--- src/rtl/serial_uart_tx.sv ---
// serial_uart_tx: byte FIFO feeding an 8N1 UART transmitter.
// Bytes written on wr_en are queued and sent LSB first on a registered tx line;
// ready_out stalls the writer only while the FIFO is full.
// Optional build macro SERIAL_UART_TX_PARITY_EN inserts an even-parity bit
// between the data bits and the stop bit (11-bit frames instead of 10).
module serial_uart_tx #(
  parameter int CLKS_PER_BIT = 868,
  parameter int FIFO_DEPTH   = 8
) (
  input  logic                          clock,
  input  logic                          reset,
  input  logic [7:0]                    wr_data,
  input  logic                          wr_en,
  output logic                          ready_out,
  output logic                          tx,
  output logic                          busy,
  output logic [$clog2(FIFO_DEPTH):0]   fifo_count,
  output logic                          overflow
);

  localparam int AW = $clog2(FIFO_DEPTH);
  localparam int CW = AW + 1;
  localparam int BW = $clog2(CLKS_PER_BIT);
  localparam logic [CW-1:0] DEPTH_C   = CW'(FIFO_DEPTH);
  localparam logic [BW-1:0] BAUD_LAST = BW'(CLKS_PER_BIT - 1);

  typedef enum logic [2:0] {
    S_IDLE   = 3'd0,
    S_START  = 3'd1,
    S_DATA   = 3'd2,
    S_STOP   = 3'd3
`ifdef SERIAL_UART_TX_PARITY_EN
    , S_PARITY = 3'd4
`endif
  } state_t;

  // FIFO storage and bookkeeping
  logic [7:0]    r_mem [FIFO_DEPTH];
  logic [AW-1:0] r_wr_ptr;
  logic [AW-1:0] r_rd_ptr;
  logic [CW-1:0] r_count;
  logic          r_overflow;

  // Transmitter state
  state_t        r_state;
  state_t        w_state_next;
  logic [7:0]    r_shift;
  logic [7:0]    w_shift_next;
  logic [BW-1:0] r_baud;
  logic [BW-1:0] w_baud_next;
  logic [2:0]    r_bit;
  logic [2:0]    w_bit_next;
  logic          r_tx;
  logic          w_tx_next;
`ifdef SERIAL_UART_TX_PARITY_EN
  logic          r_parity;
  logic          w_parity_next;
`endif

  logic          w_full;
  logic          w_push;
  logic          w_pop;
  logic          w_baud_end;
  logic [7:0]    w_head;

  // Full is judged on the registered count, before any same-edge pop, so a
  // write into a full FIFO is always dropped.
  assign w_full     = (r_count == DEPTH_C);
  assign w_push     = wr_en && !w_full;
  assign w_baud_end = (r_baud == BAUD_LAST);
  assign w_head     = r_mem[r_rd_ptr];

  assign ready_out  = !w_full;
  assign tx         = r_tx;
  assign busy       = (r_state != S_IDLE) || (r_count != '0);
  assign fifo_count = r_count;
  assign overflow   = r_overflow;

  // Next-state, datapath and next-tx decode for the frame sequencer.
  // NOTE: every signal gets a default before the case so no path can leave
  // it unassigned, which would otherwise infer a latch.
  always_comb begin
    w_state_next  = r_state;
    w_shift_next  = r_shift;
    w_baud_next   = r_baud;
    w_bit_next    = r_bit;
    w_pop         = 1'b0;
`ifdef SERIAL_UART_TX_PARITY_EN
    w_parity_next = r_parity;
`endif

    case (r_state)
      S_IDLE: begin
        if (r_count != '0) begin
          w_pop = 1'b1;
        end
      end

      S_START: begin
        if (w_baud_end) begin
          w_baud_next  = '0;
          w_state_next = S_DATA;
        end else begin
          w_baud_next  = r_baud + 1'b1;
        end
      end

      S_DATA: begin
        if (w_baud_end) begin
          w_baud_next = '0;
          if (r_bit == 3'd7) begin
`ifdef SERIAL_UART_TX_PARITY_EN
            w_state_next = S_PARITY;
`else
            w_state_next = S_STOP;
`endif
          end else begin
            w_shift_next = {1'b0, r_shift[7:1]};
            w_bit_next   = r_bit + 3'd1;
          end
        end else begin
          w_baud_next = r_baud + 1'b1;
        end
      end

`ifdef SERIAL_UART_TX_PARITY_EN
      S_PARITY: begin
        if (w_baud_end) begin
          w_baud_next  = '0;
          w_state_next = S_STOP;
        end else begin
          w_baud_next  = r_baud + 1'b1;
        end
      end
`endif

      S_STOP: begin
        if (w_baud_end) begin
          w_baud_next  = '0;
          // Chain straight into the next start bit when more data is queued.
          if (r_count != '0) begin
            w_pop = 1'b1;
          end else begin
            w_state_next = S_IDLE;
          end
        end else begin
          w_baud_next = r_baud + 1'b1;
        end
      end

      default: begin
        w_state_next = S_IDLE;
        w_baud_next  = '0;
      end
    endcase

    // A pop loads the FIFO head and restarts the frame from the start bit.
    if (w_pop) begin
      w_shift_next  = w_head;
      w_baud_next   = '0;
      w_bit_next    = '0;
      w_state_next  = S_START;
`ifdef SERIAL_UART_TX_PARITY_EN
      w_parity_next = ^w_head;
`endif
    end

    // tx is decoded from the next state so the registered line changes on
    // the same edge the state does.
    case (w_state_next)
      S_START:  w_tx_next = 1'b0;
      S_DATA:   w_tx_next = w_shift_next[0];
`ifdef SERIAL_UART_TX_PARITY_EN
      S_PARITY: w_tx_next = w_parity_next;
`endif
      default:  w_tx_next = 1'b1;
    endcase
  end

  // Sequencer state register; reset aborts any frame and idles the line high.
  // NOTE: sequential state uses non-blocking assignments so every register
  // samples pre-edge values, independent of block ordering.
  always_ff @(posedge clock) begin
    if (reset) begin
      r_state  <= S_IDLE;
      r_shift  <= '0;
      r_baud   <= '0;
      r_bit    <= '0;
      r_tx     <= 1'b1;
`ifdef SERIAL_UART_TX_PARITY_EN
      r_parity <= 1'b0;
`endif
    end else begin
      r_state  <= w_state_next;
      r_shift  <= w_shift_next;
      r_baud   <= w_baud_next;
      r_bit    <= w_bit_next;
      r_tx     <= w_tx_next;
`ifdef SERIAL_UART_TX_PARITY_EN
      r_parity <= w_parity_next;
`endif
    end
  end

  // FIFO pointers, occupancy and the sticky overflow flag.
  always_ff @(posedge clock) begin
    if (reset) begin
      r_wr_ptr   <= '0;
      r_rd_ptr   <= '0;
      r_count    <= '0;
      r_overflow <= 1'b0;
    end else begin
      if (w_push) begin
        r_wr_ptr <= r_wr_ptr + 1'b1;
      end
      if (w_pop) begin
        r_rd_ptr <= r_rd_ptr + 1'b1;
      end
      case ({w_push, w_pop})
        2'b10:   r_count <= r_count + 1'b1;
        2'b01:   r_count <= r_count - 1'b1;
        default: r_count <= r_count;
      endcase
      if (wr_en && w_full) begin
        r_overflow <= 1'b1;
      end
    end
  end

  // FIFO data storage.
  // NOTE: the array is deliberately not reset; the pointers and count define
  // which entries are valid, and leaving it unreset keeps it a plain RAM.
  always_ff @(posedge clock) begin
    if (w_push) begin
      r_mem[r_wr_ptr] <= wr_data;
    end
  end

endmodule

--- config.mk ---
export PLATFORM = ihp-sg13g2
export DESIGN_NAME = serial_uart_tx
export DESIGN_NICKNAME = d
export VERILOG_FILES = /design/src/rtl/serial_uart_tx.sv
export SDC_FILE = /design/constraint.sdc
export NUM_CORES = 1
export LEC_CHECK = 0
export ABC_AREA = 1
export CAP_MARGIN = 25
export CORE_ASPECT_RATIO = 1.5
export CORE_MARGIN = 35
export CORE_UTILIZATION = 55
export CTS_BUF_LIST = sg13g2_buf_16
export CTS_CLUSTER_DIAMETER = 50
export DETAILED_ROUTE_END_ITERATION = 7
export DONT_BUFFER_PORTS = 1
export PLACE_DENSITY = 0.77
export SETUP_SLACK_MARGIN = 0.2
export SYNTH_ARGS = -nofsm -noshare
export SYNTH_HDL_FRONTEND = slang
export SYNTH_SLANG_ARGS = --single-unit
--- constraint.sdc ---
create_clock -name clock -period 1.2 [get_ports clock]
set_input_delay 0 -clock clock [delete_from_list [all_inputs] [get_ports clock]]
set_output_delay 0 -clock clock [all_outputs]
set_load 0.01 [all_outputs]
==> results of run 1 <==
[stage by stage]
stage / utilization / cell area, sq um
CTS: 0.744 / 12200
floorplan: - / 10200
detailed placement: 0.633 / 10400
global route: 0.768 / 12600
finish: 0.768 / 12600
global placement: 0.633 / 10400
[synthesized netlist by cell type]
cell / number
nor2b_1: 6
inv_8: 2
buf_2: 6
a21oi_2: 6
xnor2_1: 1
inv_4: 3
a22oi_1: 3
buf_1: 8
a21oi_1: 78
nor4_1: 1
o21ai_1: 95
nor3_2: 6
or2_1: 2
nand3_1: 17
nor2_1: 47
dfrbpq_1: 102
nand2_2: 21
nor2_2: 10
and2_1: 1
nand2_1: 71
and3_1: 2
nand4_1: 2
nor3_1: 18
nand2b_1: 4
inv_2: 4
buf_8: 9
inv_1: 72
buf_4: 3
tiehi: 1
nor2b_2: 1
[flip-flops by register name (all words and copies together) (netlist names), named ones only]
name	count
fifo_count	4
r_rd_ptr	3
r_mem	64
r_shift	8
tx	1
overflow	1
r_wr_ptr	3
r_baud	10
r_state	2
r_bit	3
[logic make-up after synthesis]
family	after synthesis	share of synthesized area
xor+xnor	1	0.00155
simple gates	209	0.192
flops	102	0.534
other cells	1	0.000775
buf+inv	107	0.0917
compound gates	182	0.180
[report_power, final]
part | total [mW] | internal, mW | switching (mW)
Combinational | 3.37 | 1.49 | 1.89
Clock | 3.08 | 2.07 | 1.01
Sequential | 6.17 | 5.82 | 0.342
Total | 12.6 | 9.38 | 3.24
[final timing paths]
check                start          end  slack, ns
min reg2reg    r_mem[1][1]  r_mem[1][1]       0.30
max          fifo_count[2]  r_mem[4][6]      -0.02
max reg2reg  fifo_count[2]  r_mem[4][6]      -0.02
min                  reset   r_shift[0]      -0.16
[worst max-delay path, cell delays in order, from the launching register on]
cell	delay (ns)
dfrbpq_2	0.21
inv_8	0.03
nand2_2	0.06
inv_4	0.03
nand2_2	0.03
nand2_2	0.10
inv_4	0.05
nand2_2	0.09
buf_2	0.11
nor3_2	0.09
buf_8	0.12
buf_8	0.07
nor2_2	0.03
a21oi_2	0.06
[what timing repair did]
item,in CTS,in global routing
gates cloned,0,0
endpoints found under the hold margin,85,18
setup buffers,34,24
endpoints found under the setup margin,100,102
resized for setup,105,35
pin swaps,25,22
[area by class of cell]
class                   count  area [sq um]  area share
clock buffers              17           771      0.0611
inverters                  81           501      0.0397
clock inverters            10          54.4     0.00431
flip-flops and latches    102          5020       0.397
multi-input cells         392          3920       0.310
repair buffers            126          1620       0.129
tie cells                 102           740      0.0586
[metal layers]
metal | track usage | up-vias
Metal2 | 0.175 | 2209
Metal3 | 0.0792 | 243
Metal5 | 0 | -
Metal4 | 0.00373 | 0
Metal1 | - | 2414
==> results_dict.tcl, run 1 <==
set metrics [dict create \
    yosysSeqAreaShare 0.534 \
    cts_tree "built" \
    power.density_nw_per_um2 999 \
    worst-r2r-cell-count 13 \
    arrival_ns 1.31 \
    drive_gt1_frac 0.270 \
    routed.top_layer "Metal4" \
    synth_area_leaders "dfrbpq_1 (53%), o21ai_1 (9.2%), a21oi_1 (7.6%)" \
    grt_pass1_vias 4461 \
    die_y_um 230 \
    ant_nets 0 \
    ys_seq_elements 102 \
    htree_levels 4 \
    clock_path_buffers 2 \
    slew_headroom 0.919 \
    holdWs_ns -0.161 \
    synth_top_area_frac 0.534 \
    syn_area_sq_um 9360 \
    crit_path_end_kind "flip-flop" \
    place_ws_ns -0.0764 \
    initial_core_util 0.570 \
    die-area_sq_um 40600 \
    wl_metal2_um 11200 \
    slew_violations 0 \
    drt_iter0_markers 310 \
    required_ns 1.29 \
    fp-row-count 41 \
    worst_slack_ns -0.0167 \
    vdd_drop_max_uv 9570 \
    clkSinkCount 102 \
    cp-start-kind "flip-flop" \
    nWellTaps 0 \
    placed_cells 732 \
    yosysWarnings 1 \
    die_w_um 177 \
    metal3_length_um 6640 \
    cts_made_buffers 17 \
    finalPower_mw 12.6 \
    hp-class "input port to flip-flop" \
    hold_buffers 13 \
    p_leak_nw 345 \
    grt-ovfl-total 0 \
    syn_inst 602 \
    syn_area_per_cell_sq_um 15.6 \
    outcome "finished with violations" \
    drv_fanout 1 \
    port_buffers 0 \
    routedWlPerCell_um 23.6 \
    period_minus_slack_ns 1.22 \
    rsz0062_at_grt "true" \
    cap_violations 0 \
    core-area_sq_um 16400 \
    fin_tns_setup_ns -0.106 \
    worst_pin_slew_ns 0.204 \
    drc 0 \
    mostFrequentLayoutCells "tiehi (102), o21ai_1 (95), dfrbpq_1 (91), inv_1 (80), buf_1 (62)" \
    cp_max_fo 4 \
    drt_wl_total_um 19600 \
    syn_to_final_growth_pct 34.9 \
    grt_antenna_before_repair 0 \
    final_nets 833 \
    violations "negative hold slack, max-fanout violations, negative setup slack" \
    ys_types 30 \
    via_per_inst 5.86 \
    setup_viol 11 \
    clock_skew_ns 0.00403 \
    fillers 659 \
    whs_path_depth 1 \
    crit_type "flip-flop to flip-flop" \
    cts-root-buf "buf_16" \
    hpwlAfterDp_um 12900 \
    place.gp.congestion 0.476 \
    clk_pin_slew_ns 0.03 \
    grt_pass1_wl_um 28900 \
    period_share 1.01 \
    insertion_delay_ns 0.22 \
    diodes 0 \
    final_cells 830 \
    timing.fmax_ghz 0.822 \
    firstDrtPassIters 5 \
    finalHoldViolCount 18 \
    vias 4866 \
    grt_use_total 0.0617 \
    metal4_wirelength_um 1760 \
    io_pins 19 \
    layout_commonest_cell "tiehi" \
    grt_max_degree 20 \
    synth.largest_area_cell "dfrbpq_1" \
]
(Power assumes the default switching activity.)
==> run 2, diff against run 1 <==
- ABC_AREA: 1 -> unset
- PLACE_DENSITY: 0.77 -> 0.74
- clock period: 1.2 -> 1.5 ns (I/O delays scaled with it)
==> results_dict.tcl, run 2 <==
set metrics [dict create \
    cap_violations 0 \
    hp-class "input port to flip-flop" \
    period_share 0.837 \
    synth_area_leaders "dfrbpq_1 (54%), mux2_1 (16%), mux4_1 (6.6%)" \
    finalHoldViolCount 0 \
    yosysMostFrequentCell "dfrbpq_1" \
    holdWs_ns 0.0496 \
    diodes 0 \
    arrival_ns 1.35 \
    grt-ovfl-total 0 \
    placed_cells 503 \
    power.density_nw_per_um2 865 \
    ant_nets 0 \
    top_register "r_mem" \
    fp-row-count 41 \
    cts-root-buf "buf_16" \
    yosysSeqAreaShare 0.541 \
    port_buffers 0 \
    yosysWarnings 1 \
    synth.largest_area_cell "dfrbpq_1" \
    drt_wl_total_um 14500 \
    clock_skew_ns 0.0110 \
    crit_path_end_kind "flip-flop" \
    die_w_um 176 \
    setup_viol 0 \
    synth_top_area_frac 0.541 \
    mostFrequentLayoutCells "tiehi (102), dfrbpq_1 (100), mux2_1 (80), buf_1 (28), inv_1 (27)" \
    routedWlPerCell_um 25.9 \
    via_per_inst 5.95 \
    ys_types 35 \
    cp_max_fo 5 \
    grt_use_total 0.0494 \
    reg_top3 "r_mem (64), r_baud (10), r_shift (8)" \
    p_leak_nw 414 \
    finalPower_mw 9.48 \
    outcome "finished with violations" \
    grt_antenna_before_repair 0 \
    clk_pin_slew_ns 0.03 \
    hpwlAfterDp_um 10300 \
    drt_iter0_markers 152 \
    place.gp.congestion 0.476 \
    drc 0 \
    drive_gt1_frac 0.0877 \
    io_pins 19 \
    syn_inst 414 \
    layout_commonest_cell "tiehi" \
    syn_area_sq_um 9240 \
    clock_path_buffers 2 \
    final_util 0.670 \
    slew_headroom 0.897 \
    rsz0062_at_grt "true" \
    core-area_sq_um 16400 \
    cpMaxStageDelayCell "dfrbpq_1" \
    cp.buffers_inverters 2 \
    htree_levels 4 \
    die-area_sq_um 40200 \
    syn_to_final_growth_pct 18.7 \
    cts_made_buffers 17 \
    cts_tree "built" \
    required_ns 1.60 \
    fillers 721 \
    clkSinkCount 102 \
    grt_pass1_wl_um 22500 \
    fin_tns_setup_ns 0 \
    vias 3326 \
    die_y_um 229 \
    insertion_delay_ns 0.22 \
    cp_top_family "compound AO/OA/AOI/OAI gates" \
    violations "max-fanout violations" \
    cp_cell_sequence "nand2b_1, buf_1, nor3_2, buf_1, a21oi_1, a22oi_1, a21oi_1" \
    grt_pass1_vias 3298 \
    cp-start-kind "flip-flop" \
    crit_type "flip-flop to flip-flop" \
    syn_area_per_cell_sq_um 22.3 \
    drv_fanout 1 \
    initial_core_util 0.564 \
    vdd_drop_max_uv 4320 \
    final_nets 562 \
    critPathMaxStageDelay_ns 0.21 \
    ys_seq_elements 102 \
    period_minus_slack_ns 1.26 \
    grt_max_degree 28 \
    nWellTaps 0 \
    worst_pin_slew_ns 0.258 \
    final_cells 559 \
    timing.fmax_ghz 0.797 \
    largest_reg_flops 64 \
    synth_common_cells "dfrbpq_1 (102), mux2_1 (80), nor2_1 (26)" \
    ys.flop_type "dfrbpq_1" \
    slew_violations 0 \
    firstDrtPassIters 4 \
]
-- run 2: layout make-up --
type	instances	area, sq um	share of cell area
clock buffers	17	771	0.0703
tie cells	102	740	0.0675
inverters	17	92.5	0.00844
multi-input cells	259	3730	0.340
repair buffers	52	575	0.0524
clock inverters	10	54.4	0.00496
flip-flops and latches	102	5000	0.456
-- run 2: kinds of logic after synthesis --
group / count (synthesis) / synth area share
flops: 102 / 0.541
buf+inv: 52 / 0.0558
mux: 96 / 0.223
xor+xnor: 14 / 0.0220
other cells: 1 / 0.000786
simple gates: 111 / 0.116
compound gates: 38 / 0.0414
-- run 2: per-layer routing --
metal / track usage / wire length [um]
Metal5: 0 / 0
Metal3: 0.0663 / 5430
Metal4: 0 / 478
Metal2: 0.140 / 8570
-- run 2: worst paths after layout --
check              start     endpoint  slack, ns  cells past startpoint
max            r_baud[2]   r_shift[4]       0.24                      7
min                wr_en  r_wr_ptr[0]       0.05                      4
max reg2reg    r_baud[2]   r_shift[4]       0.24                      7
min reg2reg  r_mem[6][7]  r_mem[6][7]       0.32                      1
-- run 2: report_power, final --
part | internal, mW | switching [mW]
Combinational | 1.17 | 0.872
Sequential | 4.70 | 0.310
Clock | 1.65 | 0.784
Total | 7.52 | 1.97
-- run 2: repair_timing --
| action | CTS | global route |
|---|---|---|
| endpoints found under the hold margin | 89 | 4 |
| gates resized for setup | 5 | 6 |
| setup buffers | 5 | 8 |
| endpoints found under the setup margin | 46 | 69 |
| pin swaps | 3 | 6 |
| hold buffers | 11 | 1 |
-- run 2: worst reg2reg max path: stages, from the launching register on --
cell and delay, ns:
dfrbpq_1 0.21, nand2b_1 0.15, buf_1 0.13, nor3_2 0.17
buf_1 0.17, a21oi_1 0.11, a22oi_1 0.13, a21oi_1 0.09
-- run 2: per-stage QoR --
| stage | cell area [sq um] | worst slack (ns) |
|---|---|---|
| 2_1_floorplan | 9970 | 0.355 |
| 3_3_place_gp | 9750 | 0.138 |
| 3_5_place_dp | 9750 | 0.108 |
| 4_1_cts | 10800 | 0.210 |
| 5_1_grt | 11000 | 0.161 |
| 6_report | 11000 | 0.245 |
==> run 3, diff against run 2 <==
- PLACE_DENSITY: 0.74 -> 0.77
- clock period: 1.5 -> 1.03 ns (I/O delays scaled with it)
==> results_dict.tcl, run 3 (same netlist as run 2, synthesis figures left out) <==
set metrics [dict create \
    power.density_nw_per_um2 1230 \
    cts_tree "built" \
    hpwlAfterDp_um 11200 \
    place.gp.congestion 0.470 \
    min-delay-start "reset" \
    slew_violations 0 \
    metal3_length_um 5730 \
    cp.buffers_inverters 2 \
    holdWs_ns 0.0108 \
    vias 3637 \
    drt_wl_total_um 15700 \
    cp-start-kind "flip-flop" \
    die_y_um 229 \
    die_w_um 176 \
    diodes 0 \
    outcome "finished with violations" \
    grt_use_total 0.0523 \
    routedWlPerCell_um 24.8 \
    finalHoldViolCount 0 \
    cap_violations 0 \
    crit_cells 7 \
    top_register "r_mem" \
    hp-class "input port to flip-flop" \
    timing.fmax_ghz 0.821 \
    syn_to_final_growth_pct 30.7 \
    htree_levels 4 \
    clkSinkCount 102 \
    fillers 657 \
    die-area_sq_um 40200 \
    layout_commonest_cell "tiehi" \
    period_share 1.18 \
    mostFrequentLayoutCells "tiehi (102), dfrbpq_1 (94), mux2_1 (80), buf_1 (69), inv_1 (27)" \
    cp_cell_sequence "nand2b_2, buf_8, nor3_2, buf_1, nand4_1, a22oi_1, or3_1" \
    switchingPower_mw 3.19 \
    critical_path.startpoint "r_baud[2]" \
    worst_slack_ns -0.189 \
    firstDrtPassIters 4 \
    initial_core_util 0.564 \
    reg_top3 "r_mem (64), r_baud (10), r_shift (8)" \
    drt_iter0_markers 219 \
    crit_type "flip-flop to flip-flop" \
    ant_nets 0 \
    arrival_ns 1.33 \
    metal4_wirelength_um 599 \
    final_nets 636 \
    grt_pass1_wl_um 23800 \
    r2r-start "r_baud[2]" \
    drv_fanout 2 \
    slew_headroom 0.779 \
    nWellTaps 0 \
    cp_max_fo 5 \
    setup_viol 98 \
    crit_path_end_kind "flip-flop" \
    drive_gt1_frac 0.191 \
    port_buffers 0 \
    r2r_slack_ns -0.19 \
    clock_skew_ns 0.0110 \
    clock_path_buffers 2 \
    core-area_sq_um 16400 \
    worst-r2r-cell-count 7 \
    largest_reg_flops 64 \
    insertion_delay_ns 0.22 \
    p_sw_frac 0.214 \
    cpMaxStageDelayCell "dfrbpq_2" \
    grt_antenna_before_repair 0 \
    cts-root-buf "buf_16" \
    via_per_inst 5.75 \
    critPathMaxStageDelay_ns 0.18 \
    vdd_drop_max_uv 20400 \
    cts_made_buffers 17 \
    power.internal_mw 11.7 \
    regToRegEndpoint "tx" \
    period_minus_slack_ns 1.22 \
    rsz0062_at_grt "true" \
    routed.top_layer "Metal4" \
    cp_top_family "simple AND/OR/NAND/NOR gates" \
    p_seq_frac 0.488 \
    fp-row-count 41 \
    cp-endpoint "tx" \
    worst_pin_slew_ns 0.555 \
    drc 0 \
    grt_max_degree 30 \
    wl_metal2_um 9350 \
    pwr-share-clk 0.238 \
    io_pins 19 \
    grt_pass1_vias 3629 \
    p_leak_nw 366 \
    grt-ovfl-total 0 \
    combPwrFrac 0.274 \
    required_ns 1.14 \
    clk_pin_slew_ns 0.03 \
    final_util 0.738 \
    violations "max-fanout violations, negative setup slack" \
]
==> run 3: power groups by stage <==
| stage | clock network (mW) | registers [mW] | logic (mW) |
|---|---|---|---|
| after floorplan | 0 | 7.15 | 2.58 |
| after global placement | 0 | 7.27 | 3.04 |
| after detailed placement | 0 | 7.31 | 3.13 |
| after CTS | 3.61 | 7.27 | 3.59 |
| after global routing | 3.73 | 7.35 | 4.40 |
| final | 3.55 | 7.27 | 4.08 |
==> run 3: cell type report <==
type / count / area [sq um] / area share
flip-flops and latches: 102 / 5010 / 0.415
tie cells: 102 / 740 / 0.0613
clock buffers: 17 / 771 / 0.0639
repair buffers: 126 / 1520 / 0.126
multi-input cells: 259 / 3880 / 0.321
clock inverters: 10 / 54.4 / 0.00451
inverters: 17 / 92.5 / 0.00767
==> run 3: routing by layer <==
metal / up-vias / GRT usage
Metal5: - / 0
Metal4: 0 / 0
Metal3: 87 / 0.0709
Metal2: 1664 / 0.147
Metal1: 1886 / -
==> run 3: repair_timing <==
item / in CTS / in global routing
endpoints found under the setup margin: 102 / 102
setup buffers: 17 / 16
pin swaps: 20 / 36
gates resized for setup: 22 / 46
endpoints found under the hold margin: 89 / 26
hold buffers: 9 / 1
==> run 3: stage by stage <==
stage	setup slack [ns]	instance area [sq um]	std cells	TNS (ns)	power [mW]
floorplan	-0.109	10000	515	-3.21	9.73
global placement	-0.110	10400	563	-5.06	10.3
detailed placement	-0.172	10400	563	-8.19	10.4
CTS	-0.112	11700	616	-5.66	14.5
global route	-0.227	12100	633	-15.68	15.5
finish	-0.189	12100	633	-7.94	14.9
==> run 3: worst register-to-register path: stages (launching register included) <==
cell,delay (ns)
dfrbpq_2,0.18
nand2b_2,0.13
buf_8,0.09
nor3_2,0.18
buf_1,0.12
nand4_1,0.16
a22oi_1,0.14
or3_1,0.10
==> run 3: how the worst min path moves through the flow <==
stage / end / slack, ns / depth (start not counted)
6_report: r_baud[9] / 0.01 / 3
5_1_grt: r_baud[8] / 0.01 / 3
4_1_cts: r_wr_ptr[2] / -0.17 / 1
3_5_place_dp: overflow / 0.08 / 1
3_3_place_gp: r_wr_ptr[2] / 0.07 / 1
2_1_floorplan: overflow / 0.12 / 2
